### src/rtl/operand_drain.sv
// Drains up to three accumulator operand slots downstream over a valid/ready
// handshake, lowest index first, then pulses clear to release the slots.
module operand_drain #(
  parameter int DATA_W = 8
) (
  input  logic              clk,
  input  logic              rst_n,
  input  logic              start,
  input  logic [DATA_W-1:0] r0,
  input  logic [DATA_W-1:0] r1,
  input  logic [DATA_W-1:0] r2,
  input  logic              r0_valid,
  input  logic              r1_valid,
  input  logic              r2_valid,
  output logic [DATA_W-1:0] out_data,
  output logic              out_valid,
  input  logic              out_ready,
  output logic [1:0]        out_idx,
  output logic              out_last,
  output logic              clear,
  output logic              busy,
  output logic [1:0]        count,
  output logic              err_empty
);

  typedef enum logic [1:0] {IDLE, SEND, CLEAR} state_t;

  state_t                   state;
  logic [2:0][DATA_W-1:0]   snap_data;
  logic [2:0]               pend;       // captured valid slots not yet handed off
  logic [2:0][DATA_W-1:0]   in_data;
  logic [2:0]               in_vld;
  logic [2:0]               pend_rem;

  assign in_data  = {r2, r1, r0};
  assign in_vld   = {r2_valid, r1_valid, r0_valid};
  assign pend_rem = pend & ~(3'b001 << out_idx);

  function automatic logic [1:0] lowest(input logic [2:0] m);
    if (m[0])      lowest = 2'd0;
    else if (m[1]) lowest = 2'd1;
    else           lowest = 2'd2;
  endfunction

  function automatic logic single(input logic [2:0] m);
    single = (m == 3'b001) || (m == 3'b010) || (m == 3'b100);
  endfunction

  always_ff @(posedge clk or negedge rst_n) begin
    if (!rst_n) begin
      state     <= IDLE;
      snap_data <= '0;
      pend      <= '0;
      out_data  <= '0;
      out_valid <= 1'b0;
      out_idx   <= 2'd0;
      out_last  <= 1'b0;
      clear     <= 1'b0;
      busy      <= 1'b0;
      count     <= 2'd0;
      err_empty <= 1'b0;
    end else begin
      err_empty <= 1'b0;
      clear     <= 1'b0;
      case (state)
        IDLE: begin
          if (start) begin
            if (|in_vld) begin
              // First operand is offered straight from the inputs so out_valid
              // rises in the cycle right after start.
              snap_data <= in_data;
              pend      <= in_vld;
              count     <= 2'd0;
              state     <= SEND;
              busy      <= 1'b1;
              out_valid <= 1'b1;
              out_data  <= in_data[lowest(in_vld)];
              out_idx   <= lowest(in_vld);
              out_last  <= single(in_vld);
            end else begin
              err_empty <= 1'b1;
            end
          end
        end
        SEND: begin
          if (out_ready) begin
            pend <= pend_rem;
            if (count != 2'd3) count <= count + 2'd1;
            if (pend_rem == 3'b000) begin
              state     <= CLEAR;
              clear     <= 1'b1;
              out_valid <= 1'b0;
              out_data  <= '0;
              out_idx   <= 2'd0;
              out_last  <= 1'b0;
            end else begin
              out_data <= snap_data[lowest(pend_rem)];
              out_idx  <= lowest(pend_rem);
              out_last <= single(pend_rem);
            end
          end
        end
        CLEAR: begin
          state <= IDLE;
          busy  <= 1'b0;
        end
        default: begin
          state <= IDLE;
          busy  <= 1'b0;
        end
      endcase
    end
  end

endmodule
### config.mk
export PLATFORM = asap7
export DESIGN_NAME = operand_drain
export DESIGN_NICKNAME = d
export VERILOG_FILES = /design/src/rtl/operand_drain.sv
export SDC_FILE = /design/constraint.sdc
export NUM_CORES = 1
export LEC_CHECK = 0
export ABC_AREA = 1
export BUFFER_PORTS_ARGS = -buffer_cell BUFx2_ASAP7_75t_R
export CORE_MARGIN = 0.5
export CORE_UTILIZATION = 62
export CORNER = BC
export CTS_CLUSTER_DIAMETER = 40
export CTS_CLUSTER_SIZE = 25
export DETAILED_ROUTE_END_ITERATION = 16
export GPL_TIMING_DRIVEN = 0
export PLACE_DENSITY = 0.95
export SLEW_MARGIN = 15
export SYNTH_ARGS = -nofsm -noshare
export SYNTH_HDL_FRONTEND = slang
export SYNTH_SLANG_ARGS = --single-unit
### constraint.sdc
# times in ps, capacitances in fF
create_clock -name clk -period 270 [get_ports clk]
set_clock_uncertainty 20 [all_clocks]
set_input_delay 27 -clock clk [delete_from_list [all_inputs] [get_ports clk]]
set_output_delay 27 -clock clk [all_outputs]
set_load 1 [all_outputs]
==> results.py, run 1 <==
metrics = {
    "grt": {
        "grt_overflow": 0,
        "grt_usage": 0.1380,
        "grt_busiest_layer": "M2",
        "use_m3": 0.3013,
        "gr-usage-m4": 0.03147,
        "grt_max_degree": 47,
        "grt_first_pass_wirelength_um": 1478,
        "grt_pass1_vias": 3189,
        "grt_use_m2": 0.3027,
    },
    "final_layout": {
        "drive_gt1_frac": 0.3683,
        "syn_to_final_growth_pct": 29.40,
        "nNetsFinal": 497,
        "antenna_cells": 0,
    },
    "critical_path": {
        "crit_buf_inv": 3,
        "critPathRequiredTime_ps": 278,
        "slowest_delay_ps": 66,
        "r2r_slack_ps": 54,
        "critPathKind": "flip-flop to flip-flop",
        "worstRegToRegCells": 7,
        "crit_chain": "INVx2, NAND2x2, INVx4, BUFx6f, AOI21x1, NOR2x1, AOI21x1",
        "start_kind": "flip-flop",
        "crit_top_cell": "AOI21x1",
        "cp_top_family": "flip-flops",
        "cp.arrival_ps": 224,
        "cp-end-kind": "flip-flop",
        "timing.rr.end": "out_data[2]$_DFFE_PN0P_",
        "critical-path-slowest-cell": "DFFASRHQNx1",
        "timing.rr.start": "state[0]$_DFFE_PN0P_",
        "critPathMaxFanout": 10,
        "crit_start": "state[0]$_DFFE_PN0P_",
    },
    "clock_network": {
        "clkTransAtPathRegs_ps": 33,
        "cts_tree": "built",
        "cts_resized": 0,
        "cts_root_buffer": "BUFx2",
        "clock-sinks": 46,
        "clock_path_buffers": 2,
        "numCtsBuffers": 5,
        "ctsHtreeMaxLevel": 2,
        "clk_latency_ps": 44,
        "cts_setup_buffers": 0,
    },
    "job": {
        "cap_viol_max_count": 0,
    },
    "placement": {
        "hpwl_um": 585.4,
        "gp_congestion": 0.5308,
        "io_buffers": 46,
    },
    "synthesis": {
        "yosysUniqueCellTypes": 24,
        "synth_top_cells_by_count": "52 x NOR2x1, 46 x DFFASRHQNx1, 40 x AOI21x1, 33 x INVx1, 30 x NAND2x1",
        "synth-simple-area-share": 0.2445,
        "synthAdderAreaFrac": 0,
        "synth-compound-area-share": 0.2528,
        "ys_ff_latch": 46,
        "syn-cell-area_um2": 42.05,
        "synthCells": 307,
        "async_reset_ff_frac": 1.000,
        "avgSynthCellArea_um2": 0.1370,
        "synth_most_common_cell": "NOR2x1",
        "yosys_warnings": 1,
        "synth_comb_area_leader": "compound AO/OA/AOI/OAI gates",
        "synth.area.top_cells": "DFFASRHQNx1 41%, AOI21x1 11%, NOR2x1 11%",
        "synth-main-ff-cell": "DFFASRHQNx1",
        "yosysTopAreaCell": "DFFASRHQNx1",
        "synth_xor_area_frac": 0,
        "netlist.area_leader.share": 0.4147,
        "synth-seq-area-share": 0.4147,
    },
    "hold_path": {
        "hold_class": "primary input to flip-flop",
        "min_to": "snap_data[9]$_DFFE_PN0P_",
        "hold_depth": 4,
        "min_from": "r1[1]",
    },
    "floorplanning": {
        "start_util": 0.6367,
        "die_area_um2": 85.29,
        "ios": 48,
        "dieHeight_um": 9.235,
        "die_width_um": 9.235,
        "core-area_um2": 66.05,
        "num_rows": 30,
    },
    "route": {
        "dr.first_iter.drc_count": 36,
        "drcViolationCount": 0,
        "wl_m3_um": 493,
        "vias": 3318,
        "final_antenna_net_count": 0,
        "drtPass1Iterations": 4,
        "vias_per_cell": 6.296,
        "wl_per_cell_um": 1.719,
        "route.m4.wl_um": 113,
        "m2Wirelength_um": 276,
        "drt-total-wl_um": 906,
    },
    "timing": {
        "setup_violations": 0,
        "setup_tns_ps": 0,
        "period_needed_ps": 215.8,
        "finalHoldWorstSlack_ps": -0.3132,
        "timing.final.crit_share": 0.7993,
        "worst_slew_pin_slew_ps": 153.7,
        "rsz0062_at_grt": "false",
        "hold_viol_final": 1,
        "slew_headroom": 0.5198,
        "max_freq_mhz": 4634,
        "slew_violations": 0,
    },
    "power": {
        "p_per_area_nw_per_um2": 30950,
        "power_frac_clock": 0.093,
        "p_int_uw": 914.8,
        "power_frac_seq": 0.318,
        "p_sw_uw": 769.2,
        "peakVddDrop_uv": 7754,
        "p_leak_uw": 0.02568,
        "p_comb_frac": 0.590,
        "sw_frac_of_total": 0.4568,
    },
    "run_status": {
        "failed_checks": "hold timing",
        "outcome": "complete, but fails checks",
    },
}
registers in the layout, indices dropped and copies added, names as in the netlist, 2 cells and up:
register   cells
count          2
out_data       8
out_idx        2
pend           3
snap_data     24
state          2
per-stage QoR:
stage / area [µm²] / setup WS, ps / cells / power, µW / utilization
floorplan: 44.02 / 77.22 / 352 / 1348 / -
global placement: 49.12 / 64.68 / 458 / 1483 / 0.7437
detailed placement: 49.12 / 62.44 / 458 / 1500 / 0.7437
CTS: 53.98 / 57.80 / 521 / 1665 / 0.8172
global route: 54.41 / 48.05 / 527 / 1735 / 0.8238
finish: 54.41 / 54.19 / 527 / 1684 / 0.8238
worst min-delay path, cell delays in order:
cell,delay (ps)
BUFx2,11
BUFx2,14
BUFx2,13
AO21x1,14
power groups by stage:
stage | Sequential, µW | Clock (µW) | Combinational [µW]
final | 535 | 156 | 993
after global routing | 541 | 161 | 1030
after CTS | 533 | 154 | 978
after detailed placement | 541 | 0 | 959
after global placement | 539 | 0 | 944
after floorplan | 532 | 0 | 815
cells in the final DEF (no fill, tap or decap):
| cell type | count |
|---|---|
| TIEHIx1 | 46 |
| BUFx6f | 8 |
| NOR3x1 | 3 |
| AND4x1 | 2 |
| BUFx12 | 1 |
| INVx2 | 4 |
| OAI21x1 | 24 |
| AOI21x1 | 40 |
| NAND3x1 | 4 |
| AO21x1 | 14 |
| BUFx3 | 2 |
| INVx4 | 1 |
| INVx3 | 1 |
| OA21x2 | 4 |
| NOR2x1 | 52 |
| NOR2x2 | 2 |
| DFFASRHQNx1 | 46 |
| INVx1 | 33 |
| BUFx4f | 1 |
| AND3x1 | 1 |
| AO21x2 | 15 |
| BUFx8 | 1 |
| BUFx2 | 118 |
| NAND2x2 | 3 |
| NAND2x1 | 30 |
| AND2x2 | 11 |
cell families (layout without fill, tap and decap cells):
logic type,after synthesis,count (layout)
AND/OR/NAND/NOR,108,108
AO/OA/AOI/OAI,97,97
buffers and inverters,55,170
flip-flops,46,46
other,1,46
layer usage:
metal / vias up / share of wire
M6: 0 / 0
M7: - / 0
M1: 1245 / -
M4: 41 / 0.12
M3: 281 / 0.54
M2: 1749 / 0.30
M5: 2 / 0.025
layout make-up:
type / instances / area, µm²
buffer: 16 / 1.823
clock buffer: 8 / 0.8456
fill: 292 / 11.63
inverter: 39 / 1.837
multi-input combinational: 205 / 20.91
sequential: 46 / 17.44
tap: 60 / 1.750
tie: 46 / 2.012
timing repair buffer: 107 / 7.800
how the worst max path moves through the flow:
stage                     slack, ps                   endpoint  cells after the start
after floorplan                  77  snap_data[16]$_DFFE_PN0P_                      7
after global placement           65    out_data[4]$_DFFE_PN0P_                      7
after detailed placement         62    out_data[4]$_DFFE_PN0P_                      7
after CTS                        58    out_data[4]$_DFFE_PN0P_                      7
after global routing             48    out_data[2]$_DFFE_PN0P_                      7
final                            54    out_data[2]$_DFFE_PN0P_                      7
repair_timing:
item / in CTS / in global routing
endpoints found under the setup margin: 0 / 0
hold buffers: 55 / 6
hold endpoints to repair: 83 / 8
Note: power is estimated with default switching activity, not from simulation.
==> run 2, diff against run 1 <==
--- a/config.mk
+++ b/config.mk
@@ -8,13 +8,13 @@
 export ABC_AREA = 1
 export BUFFER_PORTS_ARGS = -buffer_cell BUFx2_ASAP7_75t_R
 export CORE_MARGIN = 0.5
-export CORE_UTILIZATION = 62
+export CORE_UTILIZATION = 52
 export CORNER = BC
 export CTS_CLUSTER_DIAMETER = 40
 export CTS_CLUSTER_SIZE = 25
 export DETAILED_ROUTE_END_ITERATION = 16
 export GPL_TIMING_DRIVEN = 0
-export PLACE_DENSITY = 0.95
+export PLACE_DENSITY = 0.9
 export SLEW_MARGIN = 15
 export SYNTH_ARGS = -nofsm -noshare
 export SYNTH_HDL_FRONTEND = slang
==> constraint.sdc (replaced) <==
# times in ps, capacitances in fF
create_clock -name clk -period 190 [get_ports clk]
set_clock_uncertainty 20 [all_clocks]
set_input_delay 19 -clock clk [delete_from_list [all_inputs] [get_ports clk]]
set_output_delay 19 -clock clk [all_outputs]
set_load 1 [all_outputs]
==> run 2 against run 1 <==
The run ends with hold timing, setup timing unresolved; power rose by 63%; worst hold slack got worse by 3.9 ps; first-iteration DRC count rose by 14%; critical endpoint is now out_data[0]$_DFFE_PN0P_.
==> results.py, run 2 (synthesis gave the netlist of run 1 again) <==
metrics = {
    "run_status": {
        "outcome": "complete, but fails checks",
        "failed_checks": "hold timing, setup timing",
    },
    "final_layout": {
        "layout.cells.most_common_list": "140 x BUFx2, 46 x DFFASRHQNx1, 46 x TIEHIx1, 40 x AOI21x1",
        "fillCellCount": 333,
        "syn_to_final_growth_pct": 44.45,
        "largest_register_ffs": 24,
        "multi_input_area_um2": 22.54,
        "reg.largest.list": "snap_data: 24 flops, out_data: 8 flops, pend: 3 flops",
        "regMostFlops": "snap_data",
        "final_cell_count_no_fill": 583,
        "final_common_cell": "BUFx2",
        "drive_gt1_frac": 0.4778,
        "antenna_cells": 0,
        "nNetsFinal": 547,
        "ff_latch_area_um2": 17.44,
    },
    "critical_path": {
        "timing.rr.start": "state[0]$_DFFE_PN0P_",
        "critPathMaxFanout": 5,
        "timing.rr.end": "out_data[0]$_DFFE_PN0P_",
        "r2r_slack_ps": -14,
        "critPathKind": "flip-flop to flip-flop",
        "start_kind": "flip-flop",
        "cp-end-kind": "flip-flop",
        "worstSetupEndpoint": "out_data[0]$_DFFE_PN0P_",
        "worstRegToRegCells": 8,
        "crit_start": "state[0]$_DFFE_PN0P_",
        "critPathRequiredTime_ps": 201,
        "cp.arrival_ps": 215,
    },
    "grt": {
        "grt_max_degree": 47,
        "grt_usage": 0.1337,
        "grt_overflow": 0,
        "grt_first_pass_wirelength_um": 1635,
        "grt_pass1_vias": 3450,
    },
    "placement": {
        "io_buffers": 46,
        "hpwl_um": 598.3,
        "placedCellCount": 464,
        "gp_congestion": 0.5306,
    },
    "power": {
        "p_leak_uw": 0.03075,
        "p_sw_uw": 1255,
        "sw_frac_of_total": 0.4565,
        "power_frac_clock": 0.077,
        "p_int_uw": 1494,
        "p_comb_frac": 0.639,
        "peakVddDrop_uv": 10840,
        "power_frac_seq": 0.284,
        "p_per_area_nw_per_um2": 45250,
    },
    "timing": {
        "period_needed_ps": 203.8,
        "hold_viol_final": 3,
        "finalHoldWorstSlack_ps": -4.168,
        "setup_violations": 42,
        "slew_headroom": 0.4854,
        "timing.final.crit_share": 1.072,
        "setup_slack_ps": -13.77,
        "worst_slew_pin_slew_ps": 164.7,
        "slew_violations": 0,
        "setup_tns_ps": -385.9,
        "max_freq_mhz": 4907,
        "rsz0062_at_grt": "true",
    },
    "route": {
        "m2Wirelength_um": 313,
        "final_antenna_net_count": 0,
        "drcViolationCount": 0,
        "wl_per_cell_um": 1.822,
        "drtPass1Iterations": 4,
        "drt-total-wl_um": 1062,
        "route.m4.wl_um": 123,
        "wl_m3_um": 595,
        "dr.first_iter.drc_count": 41,
        "vias": 3676,
        "vias_per_cell": 6.305,
    },
    "job": {
        "cap_viol_max_count": 0,
    },
    "clock_network": {
        "numCtsBuffers": 5,
        "ctsHtreeMaxLevel": 2,
        "clk_latency_ps": 43,
        "cts_root_buffer": "BUFx2",
        "clock_path_buffers": 2,
        "cts_tree": "built",
        "clock-sinks": 46,
        "clkTransAtPathRegs_ps": 32,
    },
    "floorplanning": {
        "num_rows": 33,
        "core-area_um2": 79.39,
        "ios": 48,
        "die_area_um2": 99.84,
        "dieHeight_um": 9.992,
        "die_width_um": 9.992,
        "start_util": 0.5297,
    },
    "hold_path": {
        "hold_class": "primary input to asynchronous set/reset pin",
    },
}
run 2: changes by cell type in the layout (fill, tap and decap cells not counted), sizes merged:
cell and delta:
BUF +48, INV +2
run 2: worst min path at each step:
stage | slack [ps] | startpoint | endpoint
floorplan | -18 | rst_n | busy$_DFFE_PN0P_
global placement | 16 | r2[3] | snap_data[19]$_DFFE_PN0P_
detailed placement | 16 | r2[4] | snap_data[20]$_DFFE_PN0P_
CTS | 0.8 | r2_valid | pend[2]$_DFFE_PN0P_
global route | 2 | r2[3] | snap_data[19]$_DFFE_PN0P_
finish | -4 | rst_n | snap_data[15]$_DFFE_PN0P_
run 2: per-stage QoR:
step                setup WS (ps)    util  cell area, µm²  total power (µW)
detailed placement         -18.46  0.6209           49.30              2140
finish                     -13.77  0.7651           60.74              2749
CTS                        -6.481  0.7396           58.71              2561
floorplan                  -2.784       -           44.02              1915
global route               -17.14  0.7651           60.74              2819
global placement           -18.64  0.6209           49.30              2116
run 2: critical path, stage by stage, from the launching register on:
cell and delay [ps]:
DFFASRHQNx1 50, BUFx3 18, NAND2x2 9, INVx2 10, NAND2x1 10, NAND3x1 27
BUFx3 26, NOR2x1 10, AOI21x1 9
run 2: what timing repair did:
item / in CTS / in global routing
hold buffers: 85 / 0
hold endpoints to repair: 86 / 0
resized for setup: 24 / 21
setup buffers: 13 / 7
cloned: 5 / 2
pin swaps: 3 / 6
endpoints found under the setup margin: 45 / 43
run 2: metal layers:
layer	vias to the layer above	track usage	share of wire
M5	0	0.03720	0.027
M4	43	0.02183	0.12
M6	0	0	0
M7	-	0	0
M1	1342	-	-
M2	1966	0.2830	0.29
M3	325	0.3019	0.56
run 2: layout make-up:
type	instances	area share
plain buffers	16	0.03385
clock buffers	6	0.009842
clock inverters	2	0.003120
inverters	39	0.03048
multi-input cells	205	0.3711
flip-flops and latches	46	0.2871
well taps	66	0.03169
tie cells	46	0.03313
repair buffers	157	0.1997
run 2: power groups by stage:
stage	clock network, µW	logic, µW	registers, µW
floorplan	0	1160	757
global placement	0	1350	766
detailed placement	0	1370	771
CTS	212	1590	754
global route	220	1810	789
finish	212	1760	781
